===== config.mk =====
export PLATFORM = ihp-sg13g2
export DESIGN_NAME = uart_rx_ctrl
export DESIGN_NICKNAME = d
export VERILOG_FILES = /design/src/rtl/uart_rx_ctrl.sv
export SDC_FILE = /design/constraint.sdc
export NUM_CORES = 1
export LEC_CHECK = 0
export ABC_AREA = 1
export BUFFER_PORTS_ARGS = -buffer_cell sg13g2_buf_2
export CORE_MARGIN = 18
export CORE_UTILIZATION = 58
export DETAILED_ROUTE_END_ITERATION = 7
export PLACE_DENSITY = 0.82
export SLEW_MARGIN = 20
export SYNTH_ARGS = -nofsm -noshare
export SYNTH_HDL_FRONTEND = slang
export SYNTH_SLANG_ARGS = --single-unit

===== constraint.sdc =====
create_clock -name PCLK -period 2 [get_ports PCLK]
set_input_delay 0.1 -clock PCLK [delete_from_list [all_inputs] [get_ports PCLK]]
set_output_delay 0.1 -clock PCLK [all_outputs]
set_load 0.1 [all_outputs]

===== src/rtl/uart_rx_ctrl.sv =====
// UART receive sequencing and buffering: enable/soft-reset control with graceful drain,
// show-ahead RX FIFO, sticky error flags, idle character timeout and level interrupt.
module uart_rx_ctrl #(
    parameter int unsigned DATA_BITS  = 8,
    parameter int unsigned FIFO_DEPTH = 4,
    parameter int unsigned TIMEOUT_W  = 16
) (
    input  logic                          PCLK,
    input  logic                          PRESETn,
    input  logic                          cfg_enable,
    input  logic                          cfg_flush,
    input  logic [TIMEOUT_W-1:0]          cfg_timeout,
    input  logic                          err_clr,
    input  logic                          rd_pop,
    input  logic                          rx_done,
    input  logic                          rx_busy,
    input  logic                          rx_error,
    input  logic [DATA_BITS-1:0]          rx_data,
    output logic                          rx_en,
    output logic                          rx_rst,
    output logic [DATA_BITS-1:0]          rd_data,
    output logic                          rd_valid,
    output logic [$clog2(FIFO_DEPTH):0]   fifo_count,
    output logic                          ovr_err,
    output logic                          frm_err,
    output logic                          timeout_flag,
    output logic                          irq
);

    localparam int unsigned AW = $clog2(FIFO_DEPTH);
    localparam int unsigned CW = AW + 1;

    typedef enum logic [1:0] {StOff, StFlush, StActive, StDrain} state_e;

    state_e                 state_q, state_d;
    logic [DATA_BITS-1:0]   mem_q [FIFO_DEPTH];
    logic [AW-1:0]          wr_ptr_q, wr_ptr_d, rd_ptr_q, rd_ptr_d;
    logic [CW-1:0]          count_q, count_d;
    logic                   ovr_q, ovr_d, frm_q, frm_d, flag_q, flag_d;
    logic [TIMEOUT_W-1:0]   tmo_cnt_q, tmo_cnt_d;

    logic capture, full, pop_acc, push, ovr_set, frm_set, tmo_clr;

    always_ff @(posedge PCLK) begin
        if (!PRESETn) begin
            state_q   <= StOff;
            wr_ptr_q  <= '0;
            rd_ptr_q  <= '0;
            count_q   <= '0;
            ovr_q     <= 1'b0;
            frm_q     <= 1'b0;
            flag_q    <= 1'b0;
            tmo_cnt_q <= '0;
        end else begin
            state_q   <= state_d;
            wr_ptr_q  <= wr_ptr_d;
            rd_ptr_q  <= rd_ptr_d;
            count_q   <= count_d;
            ovr_q     <= ovr_d;
            frm_q     <= frm_d;
            flag_q    <= flag_d;
            tmo_cnt_q <= tmo_cnt_d;
        end
    end

    always_comb begin
        state_d = state_q;
        unique case (state_q)
            StOff:    if (cfg_flush || cfg_enable) state_d = StFlush;
            StFlush:  state_d = cfg_enable ? StActive : StOff;
            StActive: begin
                if (cfg_flush)                          state_d = StFlush;
                else if (!cfg_enable && (rx_busy || rx_done)) state_d = StDrain;
                else if (!cfg_enable)                   state_d = StOff;
            end
            StDrain: begin
                if (cfg_flush)                 state_d = StFlush;
                else if (!rx_busy && !rx_done) state_d = StOff;
            end
            default:  state_d = StOff;
        endcase
    end

    always_comb begin
        rx_en  = (state_q == StActive);
        rx_rst = (state_q == StFlush);
    end

    // Writes are allowed into a full FIFO only when the head is popped in the same cycle.
    assign capture = rx_done && (state_q == StActive || state_q == StDrain);
    assign full    = (count_q == CW'(FIFO_DEPTH));
    assign pop_acc = rd_pop && rd_valid;
    assign push    = capture && !rx_error && (!full || pop_acc);
    assign ovr_set = capture && !rx_error && full && !pop_acc;
    assign frm_set = capture && rx_error;

    always_comb begin
        wr_ptr_d = wr_ptr_q;
        rd_ptr_d = rd_ptr_q;
        count_d  = count_q;
        if (state_q == StFlush) begin
            wr_ptr_d = '0;
            rd_ptr_d = '0;
            count_d  = '0;
        end else begin
            if (push)    wr_ptr_d = wr_ptr_q + AW'(1);
            if (pop_acc) rd_ptr_d = rd_ptr_q + AW'(1);
            if (push && !pop_acc)      count_d = count_q + CW'(1);
            else if (!push && pop_acc) count_d = count_q - CW'(1);
        end
    end

    always_ff @(posedge PCLK) begin
        if (push) mem_q[wr_ptr_q] <= rx_data;
    end

    always_comb begin
        ovr_d = (ovr_q && !err_clr) || ovr_set;
        frm_d = (frm_q && !err_clr) || frm_set;
    end

    always_comb begin
        tmo_clr = rx_done || pop_acc || rx_busy ||
                  (state_q != StActive) || (state_d != StActive);
        tmo_cnt_d = tmo_cnt_q;
        if (tmo_clr) begin
            tmo_cnt_d = '0;
        end else if (count_q != '0 && cfg_timeout != '0 && tmo_cnt_q != '1) begin
            tmo_cnt_d = tmo_cnt_q + TIMEOUT_W'(1);
        end
        flag_d = flag_q;
        if (cfg_timeout != '0 && tmo_cnt_q == cfg_timeout) flag_d = 1'b1;
        if (state_q == StFlush || pop_acc || count_d == '0) flag_d = 1'b0;
    end

    assign rd_valid     = (count_q != '0);
    assign rd_data      = rd_valid ? mem_q[rd_ptr_q] : '0;
    assign fifo_count   = count_q;
    assign ovr_err      = ovr_q;
    assign frm_err      = frm_q;
    assign timeout_flag = flag_q;
    assign irq          = (count_q >= CW'(FIFO_DEPTH / 2)) || flag_q || ovr_q || frm_q;

endmodule


Word-level counts from Yosys, hierarchy flattened
Memory sizes are Yosys's and may differ from the RTL's. A register that Yosys moved wholly into a read port is not among the register bits.
Cells that the tools add are included.
W data, S select, Z words.
{"block": "classes", "magnitude_cmp": 1, "bitwise": 1, "addsub": 5, "muxes": 16, "eq_ne": 8, "reduce_logical": 46}
{"op": "$mux W2", "n": 9}
{"op": "$add A16 B1 Y16 const B", "n": 1}
{"op": "$eq A16 B16 Y1", "n": 1}
{"op": "$logic_and A1 B1 Y1", "n": 16}
{"op": "$ne A16 B16 Y1 const B", "n": 1}
{"op": "$reduce_bool A16 Y1", "n": 1}
{"op": "$logic_or A1 B1 Y1", "n": 15}
{"op": "$mux W3", "n": 3}
{"op": "$logic_not A1 Y1", "n": 8}
{"op": "$mux W8", "n": 1}
{"op": "$pmux W2 S4", "n": 1}
{"op": "$reduce_or A2 Y1", "n": 3}
{"op": "$add A2 B1 Y2 const B", "n": 2}
{"op": "$eq A2 B2 Y1 const B", "n": 2}
{"op": "$ne A2 B2 Y1 const B", "n": 2}
{"op": "$add A3 B1 Y3 const B", "n": 1}
{"op": "$eq A3 B3 Y1 const B", "n": 1}
{"op": "$ge A3 B2 Y1 const B", "n": 1}
{"op": "$logic_not A3 Y1", "n": 1}
{"op": "$reduce_bool A3 Y1", "n": 1}
{"op": "$sub A3 B1 Y3 const B", "n": 1}
{"op": "$eq A2 B1 Y1 const B", "n": 1}
{"op": "$logic_not A2 Y1", "n": 1}
{"op": "$mux W1", "n": 2}
{"op": "$not A1 Y1", "n": 1}
{"block": "word_totals", "memories": 1, "ff_bits": 28, "output_inout_bits": 18, "input_bits": 33, "wordCells": 86, "mem_bits_rw": 32}
{"name": "mem_q", "depth": 4, "width": 8, "rd": 1, "rd_ports_with_merged_regs": 1, "wr": 1, "line": "36", "text": "logic [DATA_BITS-1:0] mem_q [FIFO_DEPTH];"}

Depth between registers and ports, before layout
Gate-level depths: netlist (run 1).
{"block": "logic_depth", "depth_word": 13, "mapped_depth": 12, "ltp_nobuf": 12}

Worst setup path after synthesis (run 1)
No wires, ideal clock.
{"block": "synth_path", "path_kind": "register to register", "startpoint": "register count_q[1] (netlist: fifo_count[1])", "endpoint": "register tmo_cnt_q[0]", "path_buffers": 1, "t_arrival_ps": 1897, "stages_incl_launch_ff": 13, "path_slack_ps": -18, "setup_ps": 120, "t_required_ps": 1880, "period_less_slack_ps": 2018, "path_cell_list": "dfrbpq_1 nor2_1 inv_1 nor2_1 inv_1 nand2_1 inv_1 nor4_1 nand2_1 inv_2 buf_2 nand2_1 nor2_1"}
{"block": "synth_via", "elab_chain_cells": 7, "elab_cells_between_ends": 9, "classes_between": "reduce/logical (9)"}
{"item": "from (decl)", "line": "38", "text": "logic [CW-1:0] count_q, count_d;"}
{"item": "from (signal assigned)", "line": "58", "text": "count_q <= count_d;"}
{"item": "$reduce_bool A3 Y1 *", "line": "136", "text": "assign rd_valid = (count_q != '0);"}
{"item": "net rd_valid", "line": "22", "text": "output logic rd_valid,"}
{"item": "$logic_and A1 B1 Y1", "line": "92", "text": "assign pop_acc = rd_pop && rd_valid;"}
{"item": "$logic_or A1 B1 Y1 (3 in series)", "line": "123", "text": "tmo_clr = rx_done || pop_acc || rx_busy ||"}
{"item": "$logic_or A1 B1 Y1", "line": "124", "text": "(state_q != StActive) || (state_d != StActive);"}
{"item": "$reduce_or A2 Y1 (no line)"}
{"item": "to (signal assigned)", "line": "62", "text": "tmo_cnt_q <= tmo_cnt_d;"}
{"item": "to (decl)", "line": "40", "text": "logic [TIMEOUT_W-1:0] tmo_cnt_q, tmo_cnt_d;"}
Mark *: on every way through the listed nets, which the timed path passes. The rest lies on a longest branch.
A chain may end at the register's enable or synchronous reset.

Final worst setup path (run 1)
{"block": "layout_path", "startpoint": "register tmo_cnt_q[1]", "endpoint": "register tmo_cnt_q[1]"}
{"block": "layout_via", "elab_chain_cells": 2, "elab_cells_between_ends": 3, "classes_between": "add/sub (1); eq/ne (1); reduce/logical (1)"}
{"item": "branches (longest 2 deep; another with $add A16 B1 Y16)"}
Several ways; the timed one is not identified.

==> metrics.cfg, run 1 <==
[route]
ant_nets=0
wire_per_inst_um=20.0
highest_layer=Metal4
wl_metal3_um=4710
dr.pass1.iters=4
drcViolationCount=0
via_per_inst=5.49
drt-initial-drc-count=236
drt-metal2-wl_um=6470
wl_um=11700
dr_wl_metal4_um=508
vias=3200

[min_path]
hp-start=rx_data[2]
hold_class=in2reg

[cells_and_area]
layout_common_cells=62 x dfrbpq_1, 62 x tiehi, 59 x nand2_1, 52 x inv_1, 52 x buf_2
fill_cells=496
nNetsFinal=616
antenna_cells=0
post-route-util_pct=73.8
stdcell_area_um2=7770
drive_above_1_share_pct=15.8
area_growth_pct=24.8

[power_and_ir_drop]
power.total_mw=2.95
clkPwrFrac_pct=32.3
power_leakage_nw=214
swShare_pct=17.1
comb_power_share_pct=7.6
power_density_nw_per_um2=380
cellInternalPower_mw=2.45
vdd_drop_max_mv=4.52
power.switching_mw=0.505
seqPwrFrac_pct=60.1

[timing]
worst_pin_slew_ns=0.351
setup_ws_ns=0.136
rsz0062_at_grt=false
final_max_slew_viol_count=0
drv_fanout=1
final_hold_viol_count=0
max_slew_margin_pct=86.0
fin_crit_ns=1.86
max_freq_ghz=0.536
tns_ns=0
period_share_pct=93.2
fin_skew_ns=0.00358
setup_viol=0

[floorplan]
nWellTaps=0
core-area_um2=10500
placementRows=27
num_io_pins=51
die_h_um=140
dieArea_um2=19500
start_util_pct=59.1
die_w_um=140

[logic_synthesis]
syn_inst=431
netlist_area_um2=6230
ys_warn_count=1
netlist.area_leader.share_pct=48.8
synth_area_leader_cell=dfrbpq_1
synth_area_leaders=dfrbpq_1 49%, nand2_1 6.9%, o21ai_1 5.8%
ys_ff_latch=62
yosysUniqueCellTypes=30
synth.avg_cell_area_um2=14.4
synth.yosys.seq_area_share_pct=48.8

[clock_tree]
clock_sinks=62
cts_buffers=17
clock_path_buffers=2
cts.clk_slew.worst_paths_ns=0.03
cts_tree=done
cts-root-buf=buf_4
h-tree-depth=4
clock_latency_ns=0.33

[placement]
pre_cts_ws_ns=0.0659
dp_hpwl_um=8990
portBuffers=50
placed_area_um2=7150
place_congestion=0.529

[global_routing]
grt_max_degree=17
track_usage_pct=8.55
antenna_found_initial=0
grt.overflow.total=0
grt_pass1_vias=3087
grt_pass1_wl_um=18700

[worst_setup_path]
start_kind=flop
crit_start=tmo_cnt_q[1]$_SDFFE_PP0P_
worstSetupPathType=reg2reg
rr_startpoint=tmo_cnt_q[1]$_SDFFE_PP0P_
required_ns=2.21
critPathCaptureType=flop
cp_max_fo=8
cp.arrival_ns=2.07
rrSetupSlack_ns=0.14

[outcome]
outcome=finished, violations left
violations=fanout limit

[run]
maxCapViolCount=0

==> registers in the layout, indices dropped and copies added (netlist names), named ones only <==
register,cells
fifo_count,3
frm_err,1
tmo_cnt_q,16
mem_q,32
wr_ptr_q,2
ovr_err,1
timeout_flag,1
rd_ptr_q,2
state_q,2
==> Yosys cell counts, drive strengths merged <==
cell    instances
a21oi          28
a221oi          2
a22oi           5
and2            3
and4            1
buf            15
dfrbpq         62
inv            54
nand2          62
nand2b         21
nand3          28
nand3b          1
nand4           5
nor2           55
nor2b           9
nor3           13
nor4            7
o21ai          40
tiehi           1
xnor2          16
xor2            3
==> per-layer routing <==
| layer | global-route usage [%] | vias to the layer above |
|---|---|---|
| Metal4 | 0.0965 | 0 |
| Metal5 | 0 | - |
| Metal2 | 23.6 | 1416 |
| Metal3 | 12.0 | 92 |
| Metal1 | - | 1692 |
==> logic make-up after synthesis <==
kind of cell	count (synthesis)	synth area share (%)
AO/OA/AOI/OAI	75	11.2
XOR/XNOR	19	4.43
buffers and inverters	69	7.17
flip-flops	62	48.8
other	1	0.117
AND/OR/NAND/NOR	205	28.2
==> per-stage QoR <==
stage	hold WS, ns	cells
floorplan	0.207	492
global placement	0.276	549
detailed placement	0.278	549
CTS	0.00402	578
global route	0.00178	583
finish	0.0207	583
==> final timing paths <==
| check | to | cells after the start |
|---|---|---|
| min reg2reg | mem_q[2][5]$_DFFE_PP_ | 2 |
| min | mem_q[2][2]$_DFFE_PP_ | 3 |
| max | tmo_cnt_q[1]$_SDFFE_PP0P_ | 13 |
| max reg2reg | tmo_cnt_q[1]$_SDFFE_PP0P_ | 13 |
==> worst max-delay path, cell delays in order (launching register included) <==
cell and delay, ns:
dfrbpq_1 0.25, nand2_2 0.10, nor3_2 0.14, nand4_1 0.12, buf_2 0.12, nor3_2 0.13, nand4_1 0.19, nor3_2 0.11
nand3_1 0.13, buf_1 0.15, buf_2 0.14, nand3_1 0.05, nand2_1 0.06, nor2_1 0.06
==> power by group through the flow <==
| stage | clock network [mW] | registers (mW) | logic [mW] |
|---|---|---|---|
| 6_report | 0.954 | 1.78 | 0.224 |
| 5_1_grt | 1.03 | 1.78 | 0.247 |
| 4_1_cts | 0.973 | 1.78 | 0.217 |
| 3_5_place_dp | 0 | 1.79 | 0.205 |
| 3_3_place_gp | 0 | 1.79 | 0.198 |
| 2_1_floorplan | 0 | 1.79 | 0.145 |
==> area by class of cell <==
class                           instances  area [µm²]  area share (%)
Tie cell                               62         450            5.79
Timing Repair Buffer                   87         835            10.7
Multi-Input combinational cell        299        2730            35.2
Inverter                               54         312            4.02
Sequential cell                        62        3040            39.1
Clock buffer                           17         392            5.04
Clock inverter                          2        10.9           0.140
==> timing repair <==
action                                 4_1_cts  5_1_grt
setup buffers                                0        3
endpoints found under the hold margin       15        3
hold buffers                                10        2
setup endpoints to repair                    0        9
resized for setup                            0        1
No activity file was read; power rests on OpenSTA's default activity.
==> inputs of run 2 (changes only) <==
clock period = 1.9 ns   (was 2 ns; I/O delays follow)
==> run 2 against run 1 <==
Effect of this change: the flow still finishes with violations (fanout limit); final area up 1.4%; hold slack worse by 0.0083 ns; maximum frequency up 2.4%; utilization grew 1.0 points; first-iteration DRC count grew 17%; via count grew 2.9%; critical path depth is 1 lower; largest power group unchanged.
==> metrics.cfg, run 2 (synthesized netlist as in run 1, its figures left out) <==
[outcome]
outcome=finished, violations left  ; unchanged
violations=fanout limit  ; unchanged

[cells_and_area]
top_register=mem_q  ; unchanged
largest_reg_flops=32  ; unchanged
post-route-util_pct=74.8  ; was 73.8%
antenna_cells=0  ; unchanged
drive_above_1_share_pct=16.2  ; was 15.8%
stdcell_area_um2=7880  ; was 7770 µm²
layout_common_cells=62 x tiehi, 60 x dfrbpq_1, 59 x nand2_1, 52 x inv_1, 52 x buf_2  ; was 62 x dfrbpq_1, 62 x tiehi, 59 x nand2_1, 52 x inv_1, 52 x buf_2
nNetsFinal=626  ; was 616
final_common_cell=tiehi
final_cells=593  ; was 583
fill_cells=480  ; was 496
area_growth_pct=26.5  ; was 24.8%

[clock_tree]
cts_buffers=17  ; unchanged
clock_sinks=62  ; unchanged
h-tree-depth=4  ; unchanged
clock_latency_ns=0.34  ; was 0.33 ns
cts-root-buf=buf_4  ; unchanged
cts.clk_slew.worst_paths_ns=0.03  ; about the same
clock_path_buffers=2  ; unchanged
cts_tree=done  ; unchanged

[route]
wire_per_inst_um=20.1  ; was 20.0 µm
vias=3293  ; was 3,200
via_per_inst=5.55  ; was 5.49
dr.pass1.iters=4  ; unchanged
drcViolationCount=0  ; unchanged
drt-initial-drc-count=275  ; was 236
ant_nets=0  ; unchanged
wl_um=11900  ; was 11,700 µm

[worst_setup_path]
required_ns=2.11  ; was 2.21 ns
crit_cells=12  ; was 13
slowest_delay_ns=0.22  ; was 0.25 ns
worstReg2RegEnd=tmo_cnt_q[12]$_SDFFE_PP0P_  ; was tmo_cnt_q[1]$_SDFFE_PP0P_
cp_max_fo=5  ; was 8
start_kind=flop  ; unchanged
cpMostUsedCell=nor3_2  ; unchanged
critPathCaptureType=flop  ; unchanged
cp.arrival_ns=2.03  ; was 2.07 ns
critical_path.top_delay_family=simple AND/OR/NAND/NOR gates  ; unchanged
crit_slowest_cell=nand4_1  ; was dfrbpq_1
rrSetupSlack_ns=0.08  ; was 0.14 ns
path_buf_inv=2  ; was 3
rr_startpoint=tmo_cnt_q[0]$_SDFFE_PP0P_  ; was tmo_cnt_q[1]$_SDFFE_PP0P_
worstSetupPathType=reg2reg  ; unchanged
r2r.worst_path.cells=12  ; was 13
cp_cell_sequence=nand2_2, nor3_2, nand4_1, nor3_2, nand4_1, nor3_2, nand3_1, buf_2, buf_1, nand3_1, nand2_1, nor2_2  ; was nand2_2, nor3_2, nand4_1, buf_2, nor3_2, nand4_1, nor3_2, nand3_1, buf_1, buf_2, nand3_1, nand2_1, nor2_1

[global_routing]
grt.overflow.total=0  ; unchanged
antenna_found_initial=0  ; unchanged
track_usage_pct=8.92  ; was 8.55%
grt_pass1_vias=3257  ; was 3,087
grt_max_degree=17  ; unchanged
grt_pass1_wl_um=19500  ; was 18,700 µm

[timing]
setup_ws_ns=0.0800  ; was 0.136 ns
worst_pin_slew_ns=0.354  ; was 0.351 ns
setup_viol=0  ; unchanged
fin_crit_ns=1.82  ; was 1.86 ns
max_slew_margin_pct=85.9  ; was 86.0%
fin_skew_ns=0.00740  ; was 0.00358 ns
max_freq_ghz=0.549  ; was 0.536 GHz
tns_ns=0  ; unchanged
final_max_slew_viol_count=0  ; unchanged
hold_slack_ns=0.0124  ; was 0.0207 ns
drv_fanout=1  ; unchanged
final_hold_viol_count=0  ; unchanged
period_share_pct=95.8  ; was 93.2%

[floorplan]
placementRows=27  ; unchanged
start_util_pct=59.1  ; unchanged
dieArea_um2=19500  ; unchanged
core-area_um2=10500  ; unchanged
die_w_um=140  ; unchanged
num_io_pins=51  ; unchanged
die_h_um=140  ; unchanged
nWellTaps=0  ; unchanged

[placement]
placed_area_um2=7160  ; was 7150 µm²
dp.cells=551  ; was 549
portBuffers=50  ; unchanged
pre_cts_ws_ns=-0.00705  ; was 0.0659 ns
dp_hpwl_um=8990  ; about the same
place_congestion=0.526  ; was 0.529

[run]
maxCapViolCount=0  ; unchanged

[min_path]
hold_depth=3  ; unchanged
min_to=mem_q[3][2]$_DFFE_PP_  ; was mem_q[2][2]$_DFFE_PP_
hp-start=rx_data[2]  ; unchanged
hold_class=in2reg  ; unchanged

[power_and_ir_drop]
vdd_drop_max_mv=3.26  ; was 4.52 mV
power_density_nw_per_um2=395  ; was 380 nW/µm²
power_leakage_nw=209  ; was 214 nW
power.total_mw=3.11  ; was 2.95 mW

[run 2: cell types whose count changed in the layout (fill, tap and decap cells not counted), sizes merged]
cell,before,now
dlygate4sd3,12,14
buf,92,100
[run 2: what timing repair did]
| action | in CTS | in global routing |
|---|---|---|
| endpoints found under the hold margin | 19 | 0 |
| gates resized for setup | 0 | 7 |
| setup buffers | 1 | 8 |
| hold buffers | 14 | 0 |
| endpoints found under the setup margin | 4 | 9 |
| pin swaps | 0 | 6 |
[run 2: worst max-delay path by stage]
stage	from	to	slack (ns)
6_report	tmo_cnt_q[0]$_SDFFE_PP0P_	tmo_cnt_q[12]$_SDFFE_PP0P_	0.08
5_1_grt	tmo_cnt_q[0]$_SDFFE_PP0P_	tmo_cnt_q[12]$_SDFFE_PP0P_	-0.05
4_1_cts	tmo_cnt_q[1]$_SDFFE_PP0P_	tmo_cnt_q[5]$_SDFFE_PP0P_	0.03
3_5_place_dp	tmo_cnt_q[1]$_SDFFE_PP0P_	tmo_cnt_q[4]$_SDFFE_PP0P_	-0.007
3_3_place_gp	tmo_cnt_q[1]$_SDFFE_PP0P_	tmo_cnt_q[1]$_SDFFE_PP0P_	0.14
2_1_floorplan	fifo_count[1]$_SDFF_PN0_	tmo_cnt_q[0]$_SDFFE_PP0P_	0.02
[run 2: layout make-up]
type                       instances  area (µm²)  area share, %
clock buffer                      17         392           4.98
clock inverter                     2        10.9          0.138
inverter                          54         312           3.96
multi-input combinational        299        2740           34.8
sequential                        62        3040           38.6
tie                               62         450           5.71
timing repair buffer              97         933           11.8
[run 2: power by group]
part / internal, mW / switching [mW]
clock: 0.637 / 0.366
sequential: 1.85 / 0.0203
combinational: 0.0948 / 0.145
[run 2: worst reg2reg max path, delay by kind of cell (launching register included)]
kind	cells	stage delay, ns
AND/OR/NAND/NOR	10	1.26
buffers and inverters	2	0.21
flip-flops	1	0.21
[run 2: per-layer routing]
layer	track usage, %	part of all wire (%)	wire (µm)	vias to the layer above
Metal1	-	-	-	1713
Metal2	23.9	54	6430	1466
Metal3	12.9	41	4860	114
Metal4	0.362	5.4	648	0
Metal5	0	0	0	-
